[src/rtl/debounce_multi.sv]
// N-channel button/switch debouncer: per-channel synchronizer plus stability counter,
// with rise/fall pulses. Optional long-press detector is enabled with `define LONG_PRESS_EN.

module debounce_ch #(
  parameter int STABLE_CYCLES = 500000,
  parameter int SYNC_STAGES   = 2,
  parameter int LONG_CYCLES   = 50000000
) (
  input  logic clk,
  input  logic rst_n,
  input  logic pb,
  output logic db,
  output logic rise,
  output logic fall,
  output logic lng
);
  localparam int CW = $clog2(STABLE_CYCLES);

  logic [SYNC_STAGES-1:0] sync_q;
  logic [CW-1:0]          cnt;
  logic                   sync;
  logic                   flip;

  assign sync = sync_q[SYNC_STAGES-1];
  assign flip = (sync != db) && (cnt == CW'(STABLE_CYCLES - 1));

  always_ff @(posedge clk or negedge rst_n) begin
    if (!rst_n) begin
      sync_q <= '0;
      cnt    <= '0;
      db     <= 1'b0;
      rise   <= 1'b0;
      fall   <= 1'b0;
    end else begin
      sync_q <= {sync_q[SYNC_STAGES-2:0], pb};
      rise   <= flip & sync;
      fall   <= flip & ~sync;
      // Any sample that agrees with the current level restarts qualification
      if (sync == db) begin
        cnt <= '0;
      end else if (flip) begin
        db  <= sync;
        cnt <= '0;
      end else begin
        cnt <= cnt + 1'b1;
      end
    end
  end

`ifdef LONG_PRESS_EN
  localparam int LW = $clog2(LONG_CYCLES);

  logic [LW-1:0] hcnt;
  logic          fired;

  // fired keeps the saturated counter from re-triggering within one press
  always_ff @(posedge clk or negedge rst_n) begin
    if (!rst_n) begin
      hcnt  <= '0;
      fired <= 1'b0;
      lng   <= 1'b0;
    end else if (!db) begin
      hcnt  <= '0;
      fired <= 1'b0;
      lng   <= 1'b0;
    end else begin
      lng <= 1'b0;
      if (hcnt != LW'(LONG_CYCLES - 1)) begin
        hcnt <= hcnt + 1'b1;
      end else if (!fired) begin
        lng   <= 1'b1;
        fired <= 1'b1;
      end
    end
  end
`else
  assign lng = 1'b0;
`endif

endmodule

module debounce_multi #(
  parameter int N_CH          = 4,
  parameter int STABLE_CYCLES = 500000,
  parameter int SYNC_STAGES   = 2,
  parameter int LONG_CYCLES   = 50000000
) (
  input  logic            clk,
  input  logic            rst_n,
  input  logic [N_CH-1:0] pb_in,
  output logic [N_CH-1:0] db_out,
  output logic [N_CH-1:0] rise_pulse,
  output logic [N_CH-1:0] fall_pulse,
  output logic [N_CH-1:0] long_pulse
);
  if (STABLE_CYCLES < 2 || SYNC_STAGES < 2 || LONG_CYCLES < 2) begin : g_param_err
    $error("debounce_multi: STABLE_CYCLES, SYNC_STAGES and LONG_CYCLES must be >= 2");
  end

  for (genvar i = 0; i < N_CH; i++) begin : g_ch
    debounce_ch #(
      .STABLE_CYCLES(STABLE_CYCLES),
      .SYNC_STAGES  (SYNC_STAGES),
      .LONG_CYCLES  (LONG_CYCLES)
    ) u_ch (
      .clk  (clk),
      .rst_n(rst_n),
      .pb   (pb_in[i]),
      .db   (db_out[i]),
      .rise (rise_pulse[i]),
      .fall (fall_pulse[i]),
      .lng  (long_pulse[i])
    );
  end

endmodule

[config.mk]
export PLATFORM = ihp-sg13g2
export DESIGN_NAME = debounce_multi
export DESIGN_NICKNAME = d
export VERILOG_FILES = /design/src/rtl/debounce_multi.sv
export SDC_FILE = /design/constraint.sdc
export NUM_CORES = 1
export LEC_CHECK = 0
export BUFFER_PORTS_ARGS = -buffer_cell sg13g2_buf_2
export CAP_MARGIN = 20
export CORE_MARGIN = 20
export CORE_UTILIZATION = 65
export DETAILED_ROUTE_END_ITERATION = 7
export PLACE_DENSITY = 0.87
export SLEW_MARGIN = 0
export SYNTH_ARGS = -nofsm -noshare
export SYNTH_HDL_FRONTEND = slang
export SYNTH_HIERARCHICAL = 1
export SYNTH_SLANG_ARGS = --single-unit
[constraint.sdc]
create_clock -name clk -period 2.4 [get_ports clk]
set_input_delay 0.24 -clock clk [delete_from_list [all_inputs] [get_ports clk]]
set_output_delay 0.24 -clock clk [all_outputs]
set_load 0.05 [all_outputs]
==> flow_metrics.env, run 1 <==
export IMPL_status="finished, violations left"
export IMPL_violations="fanout limit"
export IMPL_setup_viol=0
export IMPL_yosys_area_top_type="dfrbpq_1"
export IMPL_overflow=0
export IMPL_maxSlewViolCount=0
export IMPL_cts_clk_slew_worst_paths_ns=0.03
export IMPL_maxSlewHeadroom_pct=85.3
export IMPL_timing_rr_start="g_ch[0].u_ch/cnt[5]"
export IMPL_clock_path_buffers=2
export IMPL_yosysUniqueCellTypes=22
export IMPL_cp_end_kind="flip-flop"
export IMPL_path_delay_family="simple AND/OR/NAND/NOR gates"
export IMPL_wl_metal4_um=293
export IMPL_routed_top_layer="Metal4"
export IMPL_tritoncts_num_buffers=17
export IMPL_diodes=0
export IMPL_portBuffers=17
export IMPL_grt_usage_pct=7.23
export IMPL_fin_util_pct=73.2
export IMPL_synth_area_um2=8400
export IMPL_first_global_vias=3363
export IMPL_htree_levels=4
export IMPL_coreArea_um2=12400
export IMPL_cp_max_fo=8
export IMPL_area_delta_synth_final_pct=8.14
export IMPL_drc_errors=0
export IMPL_finalPower_mw=3.12
export IMPL_postRouteAntennaNets=0
export IMPL_p_leak_nw=259
export IMPL_worstSetupPathType="flip-flop to flip-flop"
export IMPL_vias_per_cell=6.53
export IMPL_start_util_pct=67.7
export IMPL_wl_metal3_um=5150
export IMPL_postCtsSetupBuffers=0
export IMPL_synth_commonest_cells="dfrbpq_1 (96), nor2_1 (64), xnor2_1 (48)"
export IMPL_num_tap_cells=0
export IMPL_routedLengthmetal2_um=6470
export IMPL_rsz0062_at_grt="false"
export IMPL_synth_cells=448
export IMPL_syn_avg_cell_area_um2=18.8
export IMPL_io_pins=22
export IMPL_finalSetupTns_ns=0
export IMPL_grt_pass1_wl_um=19900
export IMPL_hp_class="input pin to async pin"
export IMPL_wl_um=11900
export IMPL_core_rowCount=29
export IMPL_synth_top_area_share_pct=56.0
export IMPL_grt_max_degree=17
export IMPL_clock_latency_ns=0.33
export IMPL_drtIter0Drc=223
export IMPL_drv_fanout=1
export IMPL_arrival_ns=1.60
export IMPL_final_cells=497
export IMPL_drt_first_pass_iters=4
export IMPL_placed_cells=476
export IMPL_synth_nets=454
export IMPL_path_buf_inv=0
export IMPL_wl_per_cell_um=24.0
export IMPL_post_synth_top_count_cell="dfrbpq_1"
export IMPL_tightest_slew_ns=0.368
export IMPL_synth_area_top_cells="dfrbpq_1 (56%), xnor2_1 (8.3%), nor2_1 (5.5%)"
export IMPL_nets=505
export IMPL_rrSetupSlack_ns=0.99
export IMPL_die_width_um=154
export IMPL_finalHoldViolations=0
export IMPL_dp_hpwl_um=8780
export IMPL_cts_tree="done"
export IMPL_die_area_um2=23600
export IMPL_crit_chain="nand3_1, nor4_2, mux2_1, nor4_1"
export IMPL_die_h_um=154
export IMPL_synth_seq_cells=96
export IMPL_synth_flop_cell="dfrbpq_1"
export IMPL_crit_required_ns=2.59
export IMPL_rr_worst_depth=4
export IMPL_skew_ns=0.00438
export IMPL_cts_sinks=96
export IMPL_yosys_warnings=7
export IMPL_crit_slowest_cell="nand3_1"
export IMPL_start_kind="flip-flop"
export IMPL_max_stage_delay_ns=0.35
export IMPL_drv_cap=0
export IMPL_ys_seq_area_share_pct=56.0
export IMPL_antenna_found_initial=0
export IMPL_fin_crit_sh_pct=58.9
export IMPL_p_per_area_nw_per_um2=344
export IMPL_max_freq_mhz=708
export IMPL_gp_congestion=0.507
export IMPL_min_period_ns=1.41
export IMPL_cts_root_buf="buf_4"
export IMPL_timing_rr_end="g_ch[0].u_ch/cnt[17]"
export IMPL_peakVddDrop_v=0.00263
export IMPL_drive_gt1_share_pct=10.9
export IMPL_vias=3244
## layout make-up
cell class	count	area, um2
clock buffers	17	392
tie cells	4	29.0
inverters	32	174
repair buffers	52	445
fillers	513	3330
multi-input cells	296	3350
flip-flops and latches	96	4700
## worst max path at each step
stage                        startpoint                   end  slack [ns]  depth (start not counted)
floorplan           g_ch[0].u_ch/cnt[5]  g_ch[0].u_ch/cnt[17]        1.30                          5
global placement    g_ch[3].u_ch/cnt[5]  g_ch[3].u_ch/cnt[17]        1.15                          4
detailed placement  g_ch[0].u_ch/cnt[5]  g_ch[0].u_ch/cnt[17]        1.05                          4
CTS                 g_ch[0].u_ch/cnt[5]  g_ch[0].u_ch/cnt[17]         1.0                          4
global route        g_ch[0].u_ch/cnt[5]  g_ch[0].u_ch/cnt[17]        0.91                          4
finish              g_ch[0].u_ch/cnt[5]  g_ch[0].u_ch/cnt[17]        0.99                          4
## routing by layer
metal | up-vias | GRT usage, %
Metal5 | - | 0
Metal4 | 0 | 0
Metal3 | 72 | 10.9
Metal2 | 1485 | 19.0
Metal1 | 1687 | -
## state kept, by name, summed over array words and instances (netlist names)
| register | flops |
|---|---|
| g_ch.u_ch/cnt | 76 |
| g_ch.u_ch/db | 4 |
| g_ch.u_ch/fall | 4 |
| g_ch.u_ch/rise | 4 |
| g_ch.u_ch/sync_q | 8 |
## logic make-up after synthesis
logic type	Yosys count	synth area share (%)
AOI/OAI and AO/OA	4	0.432
xor gates and xnor gates	64	11.1
buffers and inverters	52	3.89
DFF	96	56.0
muxes	16	3.45
other	4	0.345
and+or+nand+nor	212	24.9
## power by group
group | internal (mW) | switching [mW]
combinational | 0.0212 | 0.0461
sequential | 2.18 | 0.0169
clock | 0.502 | 0.354
total | 2.71 | 0.417
## worst reg2reg max path: cells and delay by family, from the launching register on
| kind | cells | stage delay, ns |
|---|---|---|
| AND/OR/NAND/NOR | 3 | 0.79 |
| flip-flops | 1 | 0.24 |
| multiplexers | 1 | 0.23 |
## per-stage QoR
step           hold WS, ns  instance area, um2  setup slack (ns)
2_1_floorplan        0.184                8400              1.30
3_3_place_gp         0.184                8630              1.15
3_5_place_dp         0.186                8630              1.05
4_1_cts              0.126                9090             0.998
5_1_grt             0.0993                9090             0.912
6_report             0.134                9090             0.987
## placed cells by master, fill, tap and decap left out
cell / instances
dfrbpq_1: 96
nor2_1: 64
xnor2_1: 48
inv_1: 32
nor3_1: 32
buf_1: 31
nand4_1: 20
nand2_1: 20
nor4_1: 20
buf_2: 17
buf_8: 16
nand3_1: 16
mux2_1: 16
xor2_1: 16
nor4_2: 12
and3_1: 8
nor2b_1: 4
and4_1: 4
and3_2: 4
nor3_2: 4
a21oi_1: 4
and2_1: 4
tielo: 4
dlygate4sd3_1: 4
buf_4: 1
## what timing repair did
item / CTS / global route
resized for setup: 0 / 0
hold buffers: 4 / 0
endpoints found under the hold margin: 4 / 0
Note: power is estimated with default switching activity, not from simulation.
==> run 2, diff against run 1 <==
--- a/config.mk
+++ b/config.mk
@@ -5,12 +5,13 @@
 export SDC_FILE = /design/constraint.sdc
 export NUM_CORES = 1
 export LEC_CHECK = 0
+export ABC_AREA = 1
 export BUFFER_PORTS_ARGS = -buffer_cell sg13g2_buf_2
 export CAP_MARGIN = 20
 export CORE_MARGIN = 20
-export CORE_UTILIZATION = 65
+export CORE_UTILIZATION = 60
 export DETAILED_ROUTE_END_ITERATION = 7
-export PLACE_DENSITY = 0.87
+export PLACE_DENSITY = 0.82
 export SLEW_MARGIN = 0
 export SYNTH_ARGS = -nofsm -noshare
 export SYNTH_HDL_FRONTEND = slang
==> constraint.sdc (replaced) <==
create_clock -name clk -period 1.4 [get_ports clk]
set_input_delay 0.14 -clock clk [delete_from_list [all_inputs] [get_ports clk]]
set_output_delay 0.14 -clock clk [all_outputs]
set_load 0.05 [all_outputs]
==> run 2 against run 1 <==
Effect of this change: clock skew down 0.00082 ns; register-to-register slack worse by 1.2 ns; worst setup slack worse by 1.2 ns; sequential share of layout area down 1.0 points; global-route usage down 0.30 points; the run ends with fanout limit, setup timing unresolved; via count up 8.2%; combinational power up 120%; fmax down 9.7%; highest routed layer unchanged.
==> flow_metrics.env, run 2 <==
export IMPL_maxSlewHeadroom_pct=91.0
export IMPL_finalSetupTns_ns=-1.02
export IMPL_grt_max_degree=17
export IMPL_final_common_cell="buf_1"
export IMPL_pre_cts_ws_ns=-0.0592
export IMPL_synth_cells=476
export IMPL_htree_levels=4
export IMPL_crit_top_cell="nor3_2"
export IMPL_tightest_slew_ns=0.227
export IMPL_wl_per_cell_um=20.1
export IMPL_status="finished, violations left"
export IMPL_drc_errors=0
export IMPL_clock_path_buffers=2
export IMPL_path_delay_family="simple AND/OR/NAND/NOR gates"
export IMPL_peakVddDrop_v=0.00581
export IMPL_vias_per_cell=5.79
export IMPL_crit_slowest_cell="nand4_1"
export IMPL_min_period_ns=1.56
export IMPL_cts_root_buf="buf_4"
export IMPL_die_width_um=154
export IMPL_yosys_warnings=7
export IMPL_fin_crit_sh_pct=112
export IMPL_yosysUniqueCellTypes=16
export IMPL_regMostFlops="g_ch.u_ch/cnt"
export IMPL_rsz0062_at_grt="true"
export IMPL_diodes=0
export IMPL_drv_fanout=1
export IMPL_overflow=0
export IMPL_dpl_cell_area_um2=8250
export IMPL_yosys_area_top_type="dfrbpq_1"
export IMPL_final_cells=606
export IMPL_cts_clk_slew_worst_paths_ns=0.03
export IMPL_synth_top_area_share_pct=60.1
export IMPL_fin_util_pct=74.7
export IMPL_die_area_um2=23800
export IMPL_synth_flop_cell="dfrbpq_1"
export IMPL_coreArea_um2=12500
export IMPL_largest_reg_flops=76
export IMPL_p_per_area_nw_per_um2=577
export IMPL_io_pins=22
export IMPL_syn_avg_cell_area_um2=16.4
export IMPL_violations="fanout limit, setup timing"
export IMPL_drv_cap=0
export IMPL_grt_pass1_wl_um=19300
export IMPL_nets=614
export IMPL_synth_area_top_cells="dfrbpq_1 (60%), nor2_1 (8.5%), nor3_1 (7.0%)"
export IMPL_die_h_um=154
export IMPL_drt_first_pass_iters=4
export IMPL_finalHoldViolations=0
export IMPL_core_rowCount=29
export IMPL_postLayoutCellArea_um2=9320
export IMPL_gp_congestion=0.503
export IMPL_max_freq_mhz=639
export IMPL_antenna_found_initial=0
export IMPL_dp_hpwl_um=8170
export IMPL_drtIter0Drc=262
export IMPL_area_delta_synth_final_pct=19.1
export IMPL_cts_tree="done"
export IMPL_ys_seq_area_share_pct=60.1
export IMPL_drive_gt1_share_pct=19.8
export IMPL_arrival_ns=1.78
export IMPL_num_tap_cells=0
export IMPL_setup_viol=13
export IMPL_placed_cells=530
export IMPL_synth_area_um2=7820
export IMPL_maxSlewViolCount=0
export IMPL_worstSetupPathType="flip-flop to flip-flop"
export IMPL_tritoncts_num_buffers=17
export IMPL_mostFrequentLayoutCells="buf_1 (92), dfrbpq_1 (84), nor2_1 (81), inv_1 (76), nor3_1 (51)"
export IMPL_post_synth_top_count_cell="dfrbpq_1"
export IMPL_crit_chain="nand2_2, nor3_2, nand4_1, nor3_2, buf_2, nand4_1, nor3_2, nand3_1, buf_1, nand2_1, nor2_2"
export IMPL_cp_end_kind="flip-flop"
export IMPL_postRouteAntennaNets=0
export IMPL_cp_max_fo=4
export IMPL_first_global_vias=3382
export IMPL_crit_required_ns=1.62
export IMPL_synth_commonest_cells="dfrbpq_1 (96), nor2_1 (92), inv_1 (84)"
export IMPL_wl_um=12200
export IMPL_synth_nets=482
export IMPL_clock_latency_ns=0.33
export IMPL_reg_top3="g_ch.u_ch/cnt: 76 flops, g_ch.u_ch/sync_q: 8 flops"
export IMPL_p_leak_nw=259
export IMPL_start_kind="flip-flop"
export IMPL_cts_sinks=96
export IMPL_skew_ns=0.00356
export IMPL_grt_usage_pct=6.93
export IMPL_start_util_pct=62.7
export IMPL_hp_class="input pin to async pin"
export IMPL_max_stage_delay_ns=0.20
export IMPL_vias=3511
export IMPL_path_buf_inv=2
export IMPL_portBuffers=17
export IMPL_synth_seq_cells=96
export IMPL_worst_slack_ns=-0.165
run 2: changes by cell type in the layout (fill, tap and decap cells not counted), sizes merged:
cell,before,now
and2,4,0
and3,12,0
and4,4,0
buf,65,134
inv,32,84
mux2,16,0
nand2,20,40
nand4,20,16
nor2,64,100
nor2b,4,16
nor3,36,80
nor4,32,8
xnor2,48,0
xor2,16,4
run 2: what timing repair did:
item | 4_1_cts | 5_1_grt
gates resized for setup | 6 | 49
setup endpoints to repair | 8 | 29
pin swaps | 9 | 32
hold endpoints to repair | 4 | 0
hold buffers | 4 | 0
setup buffers | 30 | 30
run 2: area by class of cell:
| cell class | instances | area, um2 |
|---|---|---|
| repair buffers | 121 | 985 |
| multi-input cells | 284 | 2700 |
| flip-flops and latches | 96 | 4720 |
| clock buffers | 17 | 392 |
| tie cells | 4 | 29.0 |
| fillers | 504 | 3150 |
| inverters | 84 | 483 |
run 2: worst reg2reg max path: stages, from the launching register on:
cell and delay [ns]:
dfrbpq_2 0.19, nand2_2 0.06, nor3_2 0.13, nand4_1 0.20
nor3_2 0.14, buf_2 0.11, nand4_1 0.15, nor3_2 0.16
nand3_1 0.14, buf_1 0.10, nand2_1 0.05, nor2_2 0.03
run 2: path summary, 6_finish.rpt:
path                                         from                endpoint  slack [ns]  cells after the start
setup reg to reg              g_ch[2].u_ch/cnt[0]    g_ch[2].u_ch/cnt[16]       -0.16                     11
max in group asynchronous                   rst_n    g_ch[1].u_ch/cnt[17]        0.88                      3
hold reg to reg            g_ch[2].u_ch/sync_q[0]  g_ch[2].u_ch/sync_q[1]        0.19                      0
min in group clk           g_ch[2].u_ch/sync_q[0]  g_ch[2].u_ch/sync_q[1]        0.19                      0
setup / recovery              g_ch[2].u_ch/cnt[0]    g_ch[2].u_ch/cnt[16]       -0.16                     11
hold / removal                              rst_n    g_ch[0].u_ch/cnt[17]        0.14                      2
run 2: logic make-up (layout without fill, tap and decap cells):
| family | Yosys count | count (layout) | synth area share [%] |
|---|---|---|---|
| buf+inv | 92 | 222 | 6.59 |
| other cells | 4 | 4 | 0.371 |
| xor+xnor | 4 | 4 | 0.742 |
| compound gates | 4 | 4 | 0.464 |
| flops | 96 | 96 | 60.1 |
| simple gates | 276 | 276 | 31.7 |
run 2: report_power, final:
part | switching (mW) | total, mW | internal (mW)
logic | 0.0992 | 0.146 | 0.0469
clock network | 0.614 | 1.47 | 0.860
registers | 0.0133 | 3.75 | 3.74
total | 0.727 | 5.37 | 4.65
run 2: through the flow:
stage               total power, mW  hold WS, ns
floorplan                      3.84        0.172
global placement               3.90        0.185
detailed placement             3.91        0.184
CTS                            5.39        0.136
global route                   5.50        0.155
finish                         5.37        0.144
run 2: metal layers:
metal | up-vias | routed length, um | track usage, %
Metal3 | 106 | 4990 | 10.4
Metal4 | 0 | 701 | 0.405
Metal5 | - | 0 | 0
Metal2 | 1553 | 6520 | 17.9
Metal1 | 1852 | - | -
==> run 3, diff against run 2 <==
==> constraint.sdc (replaced) <==
create_clock -name clk -period 1.4 [get_ports clk]
set_input_delay 0.14 -clock clk [delete_from_list [all_inputs] [get_ports clk]]
set_output_delay 0.14 -clock clk [all_outputs]
set_load 0.1 [all_outputs]
==> run 3 against run 2 <==
Effect of this change: the flow still finishes with violations (fanout limit, setup timing); clock-buffer cell count rose by 12; final cell count grew 6.1%; non-clock buffer count increased by 25; fmax fell by 0.91%; first-iteration DRC count up 6.1%; clock skew is essentially flat; sequential cell count stayed put; clock power increased by 12%; register-to-register slack about the same; routed wire length grew 19%; sequential power about the same.
==> flow_metrics.env, run 3 (synthesized netlist as in run 2, its figures left out) <==
export IMPL_cts_tree="done"
export IMPL_overflow=0
export IMPL_p_sw_uw=805
export IMPL_drv_cap=0
export IMPL_wl_um=14500
export IMPL_io_pins=22
export IMPL_clock_latency_ns=0.34
export IMPL_max_freq_mhz=633
export IMPL_pwr_share_seq_pct=67.7
export IMPL_largest_reg_flops=76
export IMPL_grt_pass1_wl_um=22300
export IMPL_clock_path_buffers=2
export IMPL_worst_slack_ns=-0.179
export IMPL_finalPower_mw=5.55
export IMPL_cts_root_buf="buf_4"
export IMPL_cp_end_kind="flip-flop"
export IMPL_gp_congestion=0.500
export IMPL_intPower_mw=4.74
export IMPL_mostFrequentLayoutCells="buf_1 (116), nor2_1 (80), dfrbpq_1 (80), inv_1 (70), nor3_1 (44)"
export IMPL_final_common_cell="buf_1"
export IMPL_p_per_area_nw_per_um2=574
export IMPL_first_global_vias=3787
export IMPL_diodes=0
export IMPL_rsz0062_at_grt="true"
export IMPL_postLayoutCellArea_um2=9670
export IMPL_placed_cells=532
export IMPL_tightest_slew_ns=0.238
export IMPL_drt_first_pass_iters=4
export IMPL_dp_hpwl_um=8450
export IMPL_drc_errors=0
export IMPL_start_util_pct=62.7
export IMPL_drv_fanout=1
export IMPL_num_tap_cells=0
export IMPL_dpl_cell_area_um2=8280
export IMPL_htree_levels=4
export IMPL_swShare_pct=14.5
export IMPL_start_kind="flip-flop"
export IMPL_postRouteAntennaNets=0
export IMPL_drtIter0Drc=278
export IMPL_drive_gt1_share_pct=24.0
export IMPL_skew_ns=0.00398
export IMPL_grt_max_degree=17
export IMPL_arrival_ns=1.81
export IMPL_reg_top3="g_ch.u_ch/cnt: 76 flops, g_ch.u_ch/sync_q: 8 flops"
export IMPL_die_h_um=154
export IMPL_min_period_ns=1.58
export IMPL_peakVddDrop_v=0.00902
export IMPL_worstSetupPathType="flip-flop to flip-flop"
export IMPL_crit_required_ns=1.63
export IMPL_portBuffers=17
export IMPL_fin_crit_sh_pct=113
export IMPL_core_rowCount=29
export IMPL_setup_viol=26
export IMPL_hp_class="input pin to async pin"
export IMPL_finalSetupTns_ns=-1.77
export IMPL_maxSlewViolCount=0
export IMPL_status="finished, violations left"
export IMPL_maxSlewHeadroom_pct=90.5
export IMPL_violations="fanout limit, setup timing"
export IMPL_nets=639
export IMPL_final_cells=643
export IMPL_cp_max_fo=3
export IMPL_p_leak_nw=239
export IMPL_cts_clk_slew_worst_paths_ns=0.04
export IMPL_coreArea_um2=12500
export IMPL_grt_usage_pct=8.01
export IMPL_die_area_um2=23800
export IMPL_power_frac_comb_pct=2.8
export IMPL_max_stage_delay_ns=0.22
export IMPL_wl_per_cell_um=22.5
export IMPL_cts_sinks=96
export IMPL_timing_rr_start="g_ch[0].u_ch/cnt[0]"
export IMPL_vias=3885
export IMPL_tritoncts_num_buffers=17
export IMPL_pwr_share_clk_pct=29.5
export IMPL_crit_start="g_ch[0].u_ch/cnt[0]"
export IMPL_crit_slowest_cell="nand4_1"
export IMPL_crit_chain="nand2_2, nor3_2, nand4_1, nor3_2, nand4_1, nor3_2, buf_1, nand4_1, nand2_1, nor2_2"
export IMPL_die_width_um=154
export IMPL_antenna_found_initial=0
export IMPL_finalHoldViolations=0
export IMPL_regMostFlops="g_ch.u_ch/cnt"
export IMPL_area_delta_synth_final_pct=23.7
export IMPL_vias_per_cell=6.04
run 3: path summary, 6_finish.rpt:
check	end	slack, ns	depth (start not counted)
max in group asynchronous	g_ch[0].u_ch/cnt[6]	0.77	5
setup / recovery	g_ch[0].u_ch/cnt[18]	-0.18	10
hold reg to reg	g_ch[2].u_ch/sync_q[1]	0.20	0
min in group clk	g_ch[2].u_ch/sync_q[1]	0.20	0
setup reg to reg	g_ch[0].u_ch/cnt[18]	-0.18	10
hold / removal	g_ch[2].u_ch/cnt[12]	0.04	1
run 3: per-layer routing:
layer | vias up | wire length [um] | global-route usage, %
Metal3 | 172 | 5510 | 11.3
Metal4 | 6 | 1050 | 0.366
Metal5 | - | 20 | 0
Metal2 | 1797 | 7900 | 21.7
Metal1 | 1910 | - | -
run 3: power groups by stage:
stage                     Clock, mW  Combinational, mW  Sequential (mW)
after floorplan                   0             0.0669             3.79
after global placement            0              0.127             3.79
after detailed placement          0              0.131             3.79
after CTS                      1.65              0.145             3.75
after global routing           1.77              0.170             3.75
final                          1.64              0.157             3.75
run 3: cell type report:
cell class / count / area, um2
timing repair buffer: 146 / 1180
fill: 479 / 2800
tie: 4 / 29.0
inverter: 84 / 490
multi-input combinational: 284 / 2770
clock buffer: 29 / 479
sequential: 96 / 4730
run 3: metrics by stage:
step / util (%) / setup WS, ns / hold WS, ns
2_1_floorplan: - / 0.0417 / 0.172
3_3_place_gp: 66.3 / 0.0320 / 0.188
3_5_place_dp: 66.4 / -0.0740 / 0.189
4_1_cts: 75.1 / -0.0511 / 0.0258
5_1_grt: 77.6 / -0.318 / 0.0234
6_report: 77.6 / -0.179 / 0.0364
run 3: timing repair:
item                                   CTS  global route
gates resized for setup                 14            64
pin swaps                               13            35
setup buffers                           69            67
hold buffers                             4             0
setup endpoints to repair               15            42
endpoints found under the hold margin    4             0
run 3: critical path: cells and delay by family, from the launching register on:
kind	cells	cell delay, ns
AND/OR/NAND/NOR	9	1.17
buffers and inverters	1	0.11
flip-flops	1	0.19
